--- config.mk ---
export PLATFORM = asap7
export DESIGN_NAME = ifetch_ctrl
export DESIGN_NICKNAME = d
export VERILOG_FILES = /design/src/rtl/ifetch_pkg.sv /design/src/rtl/ifetch_fifo.sv /design/src/rtl/ifetch_ctrl.sv
export SDC_FILE = /design/constraint.sdc
export NUM_CORES = 1
export LEC_CHECK = 0
export BUFFER_PORTS_ARGS = -buffer_cell BUFx2_ASAP7_75t_R
export CAP_MARGIN = 20
export CELL_PAD_IN_SITES_DETAIL_PLACEMENT = 1
export CELL_PAD_IN_SITES_GLOBAL_PLACEMENT = 2
export CORE_MARGIN = 1.5
export CORE_UTILIZATION = 28
export CORNER = WC
export CTS_CLUSTER_DIAMETER = 50
export CTS_CLUSTER_SIZE = 20
export DETAILED_ROUTE_END_ITERATION = 10
export PLACE_DENSITY_LB_ADDON = 0.1
export SLEW_MARGIN = 5
export SYNTH_ARGS = -nofsm -noshare
export SYNTH_HDL_FRONTEND = slang
export SYNTH_HIERARCHICAL = 1
export SYNTH_MINIMUM_KEEP_SIZE = 0
export SYNTH_SLANG_ARGS = --single-unit
--- constraint.sdc ---
# times in ps, capacitances in fF
create_clock -name CLK -period 1020 [get_ports CLK]
set_clock_uncertainty 20 [all_clocks]
set_input_delay 0 -clock CLK [delete_from_list [all_inputs] [get_ports CLK]]
set_output_delay 0 -clock CLK [all_outputs]
set_load 1 [all_outputs]
--- src/rtl/ifetch_pkg.sv ---
// ifetch_pkg: shared types and constants for the instruction-fetch front end.
//   ifetch_state_e : fetch controller FSM state (REQ, WAIT, DROP)
//   fetch_entry_t  : one buffered fetch result {pc, instr}
//   RESET_VECTOR   : first fetch address after reset, shared with the PC register
package ifetch_pkg;

    localparam int          FETCH_W      = 32;
    localparam logic [31:0] RESET_VECTOR = 32'h8000_0000;

    typedef enum logic [1:0] {
        REQ  = 2'd0,   // free to issue a request
        WAIT = 2'd1,   // one request outstanding
        DROP = 2'd2    // outstanding response belongs to a flushed path
    } ifetch_state_e;

    typedef struct packed {
        logic [FETCH_W-1:0] pc;
        logic [FETCH_W-1:0] instr;
    } fetch_entry_t;

endpackage

--- src/rtl/ifetch_fifo.sv ---
// ifetch_fifo: synchronous FIFO of fetch_entry_t with registered head outputs.
// Ports:
//   clk, rst_n      clock, asynchronous active-low reset
//   flush           clears count and pointers at the next edge (push/pop ignored)
//   push/push_entry write one entry
//   pop             consume the head
//   count           current occupancy (0..DEPTH)
//   head_valid      registered: buffer not empty
//   head_entry      registered copy of the head entry (zero when empty)
module ifetch_fifo
    import ifetch_pkg::*;
#(
    parameter int DEPTH = 4
) (
    input  logic                         clk,
    input  logic                         rst_n,
    input  logic                         flush,
    input  logic                         push,
    input  fetch_entry_t                 push_entry,
    input  logic                         pop,
    output logic [$clog2(DEPTH):0]       count,
    output logic                         head_valid,
    output fetch_entry_t                 head_entry
);

    localparam int                PTR_W  = $clog2(DEPTH);
    localparam int                CNT_W  = PTR_W + 1;
    localparam logic [CNT_W-1:0]  FULL_C = CNT_W'(DEPTH);

    fetch_entry_t       mem_r [DEPTH];
    logic [PTR_W-1:0]   rd_ptr_r;
    logic [PTR_W-1:0]   wr_ptr_r;
    logic [CNT_W-1:0]   count_r;
    logic               head_valid_r;
    fetch_entry_t       head_entry_r;

    logic               push_en_s;
    logic               pop_en_s;
    logic [PTR_W-1:0]   rd_ptr_next_s;
    logic [PTR_W-1:0]   wr_ptr_next_s;
    logic [CNT_W-1:0]   count_next_s;
    logic               head_valid_next_s;
    fetch_entry_t       head_next_s;

    // Qualify push/pop and precompute the post-edge pointers, count and head.
    always_comb begin
        pop_en_s  = pop & !flush & (count_r != '0);
        push_en_s = push & !flush & ((count_r != FULL_C) | pop_en_s);
        if (flush) begin
            rd_ptr_next_s = '0;
            wr_ptr_next_s = '0;
            count_next_s  = '0;
        end else begin
            rd_ptr_next_s = rd_ptr_r + PTR_W'(pop_en_s);
            wr_ptr_next_s = wr_ptr_r + PTR_W'(push_en_s);
            count_next_s  = count_r + CNT_W'(push_en_s) - CNT_W'(pop_en_s);
        end
        head_valid_next_s = (count_next_s != '0);
        // The entry being written this edge becomes the head when it lands
        // exactly at the next read position (buffer otherwise empty).
        if (!head_valid_next_s) begin
            head_next_s = '0;
        end else if (push_en_s && (wr_ptr_r == rd_ptr_next_s)) begin
            head_next_s = push_entry;
        end else begin
            head_next_s = mem_r[rd_ptr_next_s];
        end
    end

    // Pointer, count and registered head state.
    always_ff @(posedge clk or negedge rst_n) begin
        if (!rst_n) begin
            rd_ptr_r     <= '0;
            wr_ptr_r     <= '0;
            count_r      <= '0;
            head_valid_r <= 1'b0;
            head_entry_r <= '0;
        end else begin
            rd_ptr_r     <= rd_ptr_next_s;
            wr_ptr_r     <= wr_ptr_next_s;
            count_r      <= count_next_s;
            head_valid_r <= head_valid_next_s;
            head_entry_r <= head_next_s;
        end
    end

    // Entry storage; contents are don't-care until written.
    always_ff @(posedge clk) begin
        if (push_en_s) begin
            mem_r[wr_ptr_r] <= push_entry;
        end
    end

    assign count      = count_r;
    assign head_valid = head_valid_r;
    assign head_entry = head_entry_r;

endmodule

--- src/rtl/ifetch_ctrl.sv ---
// ifetch_ctrl: fetch controller. Issues one instruction-memory request at a
// time for the current PC, buffers returned instructions with their PC and
// holds the PC register (StallF) until a request is accepted.
// Ports:
//   CLK, reset                     clock, asynchronous active-low reset
//   PC, FlushF, StallF             PC register interface / redirect
//   imem_req_valid/addr/ready      request handshake (addr = PC)
//   imem_rsp_valid/data            response, always accepted
//   instr_valid/data/pc/ready      buffer head towards decode
// Build option: define IFETCH_BYPASS_EN to forward a response straight to
// decode when the buffer is empty (latency one cycle shorter).
// XLEN must match ifetch_pkg::FETCH_W.
module ifetch_ctrl
    import ifetch_pkg::*;
#(
    parameter int DEPTH = 4,
    parameter int XLEN  = 32
) (
    input  logic            CLK,
    input  logic            reset,
    input  logic [XLEN-1:0] PC,
    input  logic            FlushF,
    output logic            StallF,
    output logic            imem_req_valid,
    output logic [XLEN-1:0] imem_req_addr,
    input  logic            imem_req_ready,
    input  logic            imem_rsp_valid,
    input  logic [XLEN-1:0] imem_rsp_data,
    output logic            instr_valid,
    output logic [XLEN-1:0] instr_data,
    output logic [XLEN-1:0] instr_pc,
    input  logic            instr_ready
);

    localparam int               CNT_W   = $clog2(DEPTH) + 1;
    localparam logic [CNT_W-1:0] DEPTH_C = CNT_W'(DEPTH);

    ifetch_state_e      state_r;
    logic [XLEN-1:0]    pend_pc_r;
    logic [CNT_W-1:0]   count_s;
    logic               req_fire_s;
    logic               push_s;
    logic               fifo_push_s;
    logic               fifo_pop_s;
    logic               head_valid_s;
    fetch_entry_t       rsp_entry_s;
    fetch_entry_t       head_entry_s;

    // Request/stall decode. Issuing only while count < DEPTH reserves a slot
    // for the single outstanding response, so a push never finds it full.
    always_comb begin
        imem_req_valid = (state_r == REQ) & !FlushF & (count_s < DEPTH_C);
        imem_req_addr  = PC;
        req_fire_s     = imem_req_valid & imem_req_ready;
        StallF         = !FlushF & !req_fire_s;
        push_s         = (state_r == WAIT) & imem_rsp_valid & !FlushF;
        rsp_entry_s.pc    = pend_pc_r;
        rsp_entry_s.instr = imem_rsp_data;
    end

`ifdef IFETCH_BYPASS_EN
    // Empty buffer: present the response to decode in the same cycle; it is
    // only written into the FIFO if decode does not take it right away.
    always_comb begin
        if (push_s && (count_s == '0)) begin
            instr_valid = 1'b1;
            instr_data  = imem_rsp_data;
            instr_pc    = pend_pc_r;
            fifo_push_s = !instr_ready;
        end else begin
            instr_valid = head_valid_s;
            instr_data  = head_entry_s.instr;
            instr_pc    = head_entry_s.pc;
            fifo_push_s = push_s;
        end
        fifo_pop_s = head_valid_s & instr_ready;
    end
`else
    // Decode sees only the registered FIFO head.
    always_comb begin
        instr_valid = head_valid_s;
        instr_data  = head_entry_s.instr;
        instr_pc    = head_entry_s.pc;
        fifo_push_s = push_s;
        fifo_pop_s  = head_valid_s & instr_ready;
    end
`endif

    // Fetch FSM; a response that coincides with a flush in WAIT is dropped
    // (push_s is gated) and the FSM goes straight back to REQ.
    always_ff @(posedge CLK or negedge reset) begin
        if (!reset) begin
            state_r   <= REQ;
            pend_pc_r <= '0;
        end else begin
            case (state_r)
                REQ: begin
                    if (req_fire_s) begin
                        state_r   <= WAIT;
                        pend_pc_r <= PC;
                    end
                end
                WAIT: begin
                    if (imem_rsp_valid) begin
                        state_r <= REQ;
                    end else if (FlushF) begin
                        state_r <= DROP;
                    end
                end
                DROP: begin
                    if (imem_rsp_valid) begin
                        state_r <= REQ;
                    end
                end
                default: state_r <= REQ;
            endcase
        end
    end

    ifetch_fifo #(
        .DEPTH (DEPTH)
    ) u_fifo (
        .clk        (CLK),
        .rst_n      (reset),
        .flush      (FlushF),
        .push       (fifo_push_s),
        .push_entry (rsp_entry_s),
        .pop        (fifo_pop_s),
        .count      (count_s),
        .head_valid (head_valid_s),
        .head_entry (head_entry_s)
    );

endmodule
---- Yosys cells after proc, flatten, opt, wreduce, memory -nomap -nowiden ----
Memories as Yosys holds them, arrays and structs flattened.
Cells that the tools add are included.
storage, ports and cells
  bits in registers ....................... 106
  RAM bits ................................ 256
  input port bits ......................... 70
  output and inout bits ................... 99
  word-level logic and storage cells ...... 53
  memories ................................ 1
memory list
  name          depth  width  read ports  clocked after Yosys merged registers in  write ports  RTL line           source
  u_fifo.mem_r  4      64     1           0                                        1            ifetch_fifo.sv:30  fetch_entry_t mem_r [DEPTH];
operators by class
  add/subtract/negate cells ............... 4
  magnitude comparators ................... 1
  equality and inequality tests ........... 7
  multiplexer cells ....................... 12
  bitwise logic cells ..................... 12
  reduce and logical (&&, ||, !) cells .... 8
operators with widths
  kind                                                 count
  two-way mux 64 bit                                   2
  two-way mux 2 bit                                    6
  bitwise AND 1 bit                                    11
  != test 3 bit, second input constant                 2
  case mux 2 bit (3 select lines)                      1
  nonzero test 3 bit                                   2
  adder 2 x 1 -> 2 bit                                 2
  != test 2 bit, second input constant                 2
  adder 3 x 1 -> 3 bit                                 1
  less-than comparator 3 bit, second input constant    1
  two-way mux 3 bit                                    1
  AND reduction 3 bit                                  1
  subtractor 3 x 1 -> 3 bit                            1
  equality test 2 x 1 -> 1 bit, second input constant  1
  equality test 2 bit                                  1
  equality test 2 bit, second input constant           1
  zero test 1 bit                                      2
  zero test 2 bit                                      1
  two-way mux 1 bit                                    2
  AND reduction 2 bit                                  1
  logical AND 1 bit                                    1
  OR 1 bit                                             1

---- Longest topological paths before layout ----
Gate-level depths: netlist of run 1.
  word-level depth ........................ 10
  depth in mapped cells ................... 15
  mapped depth without buffers ............ 11

---- By module ----
The synthesis of run 1 kept the hierarchy.
modules (own cells, without submodules)
  module       times used  cells each  area each (µm²)  seq. area each (µm²)
  ifetch_fifo  1           1685        227.419          101.943
  ifetch_ctrl  1           192         26.098           12.889

---- Least setup slack after synthesis of run 1 ----
Ideal clock, no wire load.
  path kind ............................... register to register
  from .................................... register u_fifo.head_valid_r (netlist: u_fifo/head_valid)
  to ...................................... register u_fifo.head_entry_r (netlist bit u_fifo/head_entry[32])
  setup time .............................. 32.5 ps
  arrival time ............................ 644.5 ps
  data required time ...................... 967.5 ps
  setup slack ............................. 323.1 ps
  cell stages (with the launch flop) ...... 16
  buffers on the path ..................... 4
  clock period less this slack ............ 696.9 ps
  cells stage by stage .................... DFFASRHQNx1 > INVx1 > AND2x2 > OR2x2 > OA211x2 > BUFx3 > AO21x1 > AND2x2 > FAx1 > XNOR2x2 > AND2x2 > AOI21x1 > BUFx2 > BUFx2 > OA211x2 > BUFx6f
RTL lines
  element                 RTL line           source
  from (decl)             ifetch_fifo.sv:34  logic head_valid_r;
  from (signal assigned)  ifetch_fifo.sv:82  head_valid_r <= head_valid_next_s;
  to (signal assigned)    ifetch_fifo.sv:83  head_entry_r <= head_next_s;
  to (decl)               ifetch_fifo.sv:35  fetch_entry_t head_entry_r;

---- Final worst setup path of run 1 ----
  from .................................... register u_fifo.count_r[1] (netlist: u_fifo/count[1])
  to ...................................... register u_fifo.head_entry_r (netlist bit u_fifo/head_entry[6])
on the way
  longest elaborated chain between the ends .. 9
  elaborated cells between the ends (all ways) .. 16
  those cells by class .................... add/sub (3); eq/ne (2); mux (4); bitwise (3); reduce/logical (3); memory (1)
ends and longest elaborated chain
  element                    RTL line           source
  from (decl)                ifetch_fifo.sv:33  logic [CNT_W-1:0] count_r;
  from (signal assigned)     ifetch_fifo.sv:81  count_r <= count_next_s;
  nonzero test 3 bit         ifetch_fifo.sv:47  pop_en_s = pop & !flush & (count_r != '0);
  bitwise AND 1 bit          ifetch_fifo.sv:47
  OR 1 bit                   ifetch_fifo.sv:48  push_en_s = push & !flush & ((count_r != FULL_C) | pop_en_s);
  bitwise AND 1 bit          ifetch_fifo.sv:48
  adder 3 x 1 -> 3 bit       ifetch_fifo.sv:56  count_next_s = count_r + CNT_W'(push_en_s) - CNT_W'(pop_en_s);
  subtractor 3 x 1 -> 3 bit  ifetch_fifo.sv:56
  two-way mux 3 bit          ifetch_fifo.sv:49  if (flush) begin
  nonzero test 3 bit         ifetch_fifo.sv:58  head_valid_next_s = (count_next_s != '0);
  two-way mux 64 bit *       ifetch_fifo.sv:61  if (!head_valid_next_s) begin
Mark *: on every way between the ends. The rest lies on a longest branch, timed or not.
A chain may end at the register's enable or synchronous reset.

==> key figures, run 1 <==
Run status
  • Status: complete, no violations

Synth
  • Post-Syn Area: 253 µm²
  • Yosys warns: 33
  • Synth Instances: 1876
  • Mean post-synth cell area: 0.135 µm²

Global route
  • First-pass GRT wire length: 10.8 mm
  • Vias in the first global route: 17.7k
  • GRT overflow: 0
  • Largest net degree at the start of global routing: 86
  • Total GRT Usage: 0.0779

CTS
  • Post-CTS Setup Repair Bufs: 0
  • Clock root buffer: BUFx8
  • Total clock sinks: 362
  • Post-CTS Hold Buffers: 361
  • Skew-Pair Late Insertion Delay: 136 ps
  • Number of buffers created by CTS: 22
  • CTS tree: built
  • H-tree lvl count: 1
  • CTS Buffer Depth: 3
  • CTS clk-pin slew, worst paths: 24 ps

Finish
  • Diodes inserted: 0
  • Filler instances: 5100
  • Layout area overhead: 15.3%
  • Nets@finish: 2381
  • Share of layout cells above drive strength 1: 0.366
  • Final Cell Area: 292 µm²

Timing
  • Pins Over Slew Limit: 0
  • RSZ-0062 raised after global routing: false
  • Fin crit share: 0.813
  • Count of final hold-check violations: 0
  • Final setup violation count: 0
  • FMAX: 1.21 GHz
  • Relative slew margins: 0.146
  • Final min period: 829 ps
  • Setup TNS: 0 ps
  • Slew @ Worst Pin: 273 ps

Placement
  • HPWL after DPL: 4.04 mm
  • Gp weighted congestion: 0.535
  • IO Port Bufs: 168
  • Placed instance area: 257 µm²

Power and ir drop
  • Comb pwr share: 0.222
  • NetSw: 219 µW
  • Int Power: 599 µW
  • Switch share: 0.266
  • Leak: 3.47 µW
  • Max VDD drop: 0.00127 V
  • Clock power share: 0.300
  • PwrDens: 2810 nW/µm²
  • Sequential share of power: 0.479

Worst setup path
  • CP arrival: 927 ps
  • Data required, critical path: 1118 ps
  • CP Max Fanout: 46
  • Crit end category: flip-flop
  • Crit start category: flip-flop
  • Crit Path Class: flip-flop to flip-flop

Detailed routing
  • WL/cell: 2.83 µm
  • Antenna-violating nets left: 0
  • Post-route DRC: 0
  • Vias per inst: 7.08
  • Vias: 18.4k
  • DR iter-0 viols: 368
  • DR pass1 iterations: 4
  • Routed WL: 7.36 mm

Floorplan
  • I/O pins: 169
  • Core area: 892 µm²
  • Starting Density: 0.284
  • Num rows: 110
  • Die height: 33.1 µm
  • Die width: 33.1 µm
  • Die area: 1090 µm²

Run
  • Max-cap viol count: 0

Worst hold path
  • Min-delay worst type: input pin to asynchronous set/reset pin
-- sequential cells by signal (all words and copies together), names as in the netlist --
register           cells
pend_pc_r             32
state_r                2
u_fifo/count           3
u_fifo/head_entry     64
u_fifo/head_valid      1
u_fifo/mem_r         256
u_fifo/rd_ptr_r        2
u_fifo/wr_ptr_r        2
-- power by group through the flow --
stage	Combinational [µW]	Sequential [µW]	Clock, µW
detailed placement	153	403	0
floorplan	135	400	0
finish	182	393	246
global placement	152	402	0
CTS	182	393	253
global route	193	395	262
-- worst paths after layout --
kind,start,end,slack [ps],cells past startpoint
hold / removal,reset,pend_pc_r[23]$_DFFE_PN0P_,5,6
setup reg to reg,u_fifo/count[1]$_DFF_PN0_,u_fifo/head_entry[6]$_DFF_PN0_,191,8
hold reg to reg,u_fifo/mem_r[3][48]$_DFFE_PP_,u_fifo/mem_r[3][48]$_DFFE_PP_,77,2
setup / recovery,u_fifo/count[1]$_DFF_PN0_,u_fifo/head_entry[6]$_DFF_PN0_,191,8
max in group asynchronous,reset,u_fifo/head_entry[41]$_DFF_PN0_,901,6
min in group CLK,PC[17],pend_pc_r[17]$_DFFE_PN0P_,8,7
-- metal layers --
layer / GRT usage / vias up / wire, µm
M5: 0.0108 / 0 / 151
M4: 0.0138 / 135 / 344
M1: - / 7006 / -
M6: 0 / 0 / 0
M7: 0 / - / 0
M2: 0.191 / 10700 / 3320
M3: 0.161 / 625 / 3550
-- worst max-delay path: stages (launching register included) --
cell and delay (ps):
DFFASRHQNx1 134, AND3x2 79, OA21x2 90, OR3x2 58
BUFx2 100, BUFx5 128, AOI221x1 58, OR3x1 51
OA211x2 54
-- per-stage QoR --
step | power [µW] | cells | hold WS (ps) | utilization | setup WS, ps
CTS | 828 | 2602 | 0.290 | 0.328 | 196
floorplan | 534 | 1980 | -48.2 | - | 323
detailed placement | 556 | 2201 | 11.1 | 0.288 | 191
global route | 850 | 2602 | 1.16 | 0.328 | 164
finish | 821 | 2602 | 5.48 | 0.328 | 191
global placement | 555 | 2201 | 10.1 | 0.288 | 194
-- placed cells by master, fill, tap and decap left out, types with 2 or more instances in the layout --
cell         count
AND2x2          72
AND3x1          67
AND4x1          36
AO211x2          2
AO21x1         261
AO21x2          29
AOI21x1          4
AOI221x1        63
BUFx16f         20
BUFx2          555
BUFx3            7
BUFx5            9
BUFx6f           3
BUFx8            4
DFFASRHQNx1    106
DFFHQNx1       256
INVx1          238
INVx3            2
NAND2x1          5
NOR2x1         195
OA211x2        128
OA21x2           4
OR2x2            2
OR3x1           66
OR4x1           67
TIEHIx1        106
XNOR2x2          4
XOR2x2           2
-- layout make-up --
cell class,instances,area (µm²),area share
clock buffer,39,8.11,0.0277
inverter,241,10.6,0.0364
tap,276,8.05,0.0275
tie,106,4.64,0.0159
clock inverter,1,0.408,0.00140
sequential,362,115,0.393
timing repair buffer,560,41.7,0.143
multi-input combinational,1017,104,0.355
No activity file was read; power rests on OpenSTA's default activity.
==> inputs of run 2 (changes only) <==
clock period = 700 ps   (was 1020 ps; I/O delays follow)
==> key figures, run 2 (synthesis results as in run 1) <==
Timing
  • Pins Over Slew Limit: 0
  • WHS: 9.01 ps
  • RSZ-0062 raised after global routing: false
  • Setup TNS: 0 ps
  • Fin crit share: 0.962
  • Final setup violation count: 0
  • Count of final hold-check violations: 0
  • Final min period: 674 ps
  • Slew @ Worst Pin: 246 ps
  • Relative slew margins: 0.232
  • FMAX: 1.48 GHz
  • Worst setup margin: 26.4 ps

Finish
  • Max reg flops: 256
  • Nets@finish: 2400
  • Diodes inserted: 0
  • Commonest non-fill, non-tap cells in the layout: BUFx2 (558), AO21x1 (261), DFFHQNx1 (256)
  • Most common cell after layout, fill and taps aside: BUFx2
  • Share of layout cells above drive strength 1: 0.371
  • Largest Register: u_fifo/mem_r
  • Layout area overhead: 16.0%

Worst setup path
  • CP bufs+invs: 1
  • Crit end category: flip-flop
  • Cell family with most CP delay: simple AND/OR/NAND/NOR gates
  • Most frequent CP cell: AND2x2
  • Data required, critical path: 777 ps
  • CP Max Fanout: 38
  • Critical path's largest stage delay: 128 ps
  • Crit-path slowest cell: DFFASRHQNx1
  • Worst path cell trace: AND3x2, OR3x1, AO21x1, AND2x2, FAx1, XNOR2x2, AND2x2, AOI21x1, BUFx6f, OA211x2
  • Crit start category: flip-flop
  • CP arrival: 751 ps
  • Crit Path Class: flip-flop to flip-flop
  • Reg2reg setup slack: 26 ps

CTS
  • CTS clk-pin slew, worst paths: 25 ps
  • Skew-Pair Late Insertion Delay: 133 ps
  • Clock root buffer: BUFx8
  • Post-CTS Hold Buffers: 362
  • CTS tree: built
  • CTS Buffer Depth: 3
  • Number of buffers created by CTS: 22
  • Post-CTS Setup Repair Bufs: 0
  • H-tree lvl count: 1
  • Total clock sinks: 362

Detailed routing
  • Post-route DRC: 0
  • DR iter-0 viols: 321
  • Vias: 18.6k
  • Vias per inst: 7.10
  • WL/cell: 2.82 µm
  • Routed WL: 7.38 mm
  • DR pass1 iterations: 4
  • Antenna-violating nets left: 0

Placement
  • Gp weighted congestion: 0.543
  • IO Port Bufs: 168
  • Pre-CTS setup slack: 28.9 ps
  • HPWL after DPL: 4.08 mm

Power and ir drop
  • Leak: 3.54 µW
  • PwrDens: 4050 nW/µm²
  • Max VDD drop: 0.00169 V

Global route
  • First-pass GRT wire length: 10.8 mm
  • Largest net degree at the start of global routing: 70
  • Total GRT Usage: 0.0784
  • Vias in the first global route: 17.6k
  • GRT overflow: 0

Floorplan
  • Die width: 33.1 µm
  • Starting Density: 0.284
  • Die area: 1090 µm²
  • I/O pins: 169
  • Die height: 33.1 µm
  • Num rows: 110
  • Core area: 892 µm²

Run
  • Max-cap viol count: 0

Run status
  • Status: complete, no violations

Worst hold path
  • Min-delay worst type: input pin to flip-flop
-- run 2: changes by cell type in the layout (fill, tap and decap cells not counted), sizes merged --
cell / change
BUF: +16
-- run 2: metrics by stage --
step	power, µW	util	instance area [µm²]	instances
after CTS	1200	0.330	294	2618
after detailed placement	810	0.291	259	2219
after global placement	809	0.291	259	2219
final	1190	0.330	294	2618
after floorplan	777	-	258	1980
after global routing	1240	0.330	294	2618
-- run 2: layout make-up --
type	count	area, µm²
clock buffers	36	7.89
repair buffers	579	43.8
multi-input cells	1017	104
clock inverters	1	0.408
well taps	276	8.05
fillers	5080	598
tie cells	106	4.64
inverters	241	10.6
flip-flops and latches	362	115
-- run 2: worst reg2reg max path, stage delays in order, from the launching register on --
cell	delay, ps
DFFASRHQNx1	128
AND3x2	58
OR3x1	54
AO21x1	40
AND2x2	36
FAx1	38
XNOR2x2	68
AND2x2	32
AOI21x1	24
BUFx6f	57
OA211x2	83
-- run 2: power breakdown --
group,switching [µW],internal (µW),total [µW],leakage [µW]
clock,172,181,354,0.169
combinational,107,157,266,2.38
sequential,37.9,533,572,0.994
total,317,871,1190,3.54
-- run 2: layer usage --
layer	wire length [µm]	GRT usage	part of all wire	vias up
M1	-	-	-	7042
M2	3320	0.190	0.45	10800
M3	3590	0.164	0.49	615
M4	317	0.0135	0.043	154
M5	151	0.0108	0.020	0
M6	0	0	0	0
M7	0	0	0	-
-- run 2: worst paths after layout --
kind / start / end / depth (start not counted)
setup / recovery: u_fifo/count[2]$_DFF_PN0_ / u_fifo/head_entry[30]$_DFF_PN0_ / 10
hold / removal: FlushF / u_fifo/count[1]$_DFF_PN0_ / 4
setup reg to reg: u_fifo/count[2]$_DFF_PN0_ / u_fifo/head_entry[30]$_DFF_PN0_ / 10
hold reg to reg: u_fifo/mem_r[3][20]$_DFFE_PP_ / u_fifo/mem_r[3][20]$_DFFE_PP_ / 2
max in group asynchronous: reset / u_fifo/head_entry[59]$_DFF_PN0_ / 8
min in group asynchronous: reset / pend_pc_r[24]$_DFFE_PN0P_ / 7
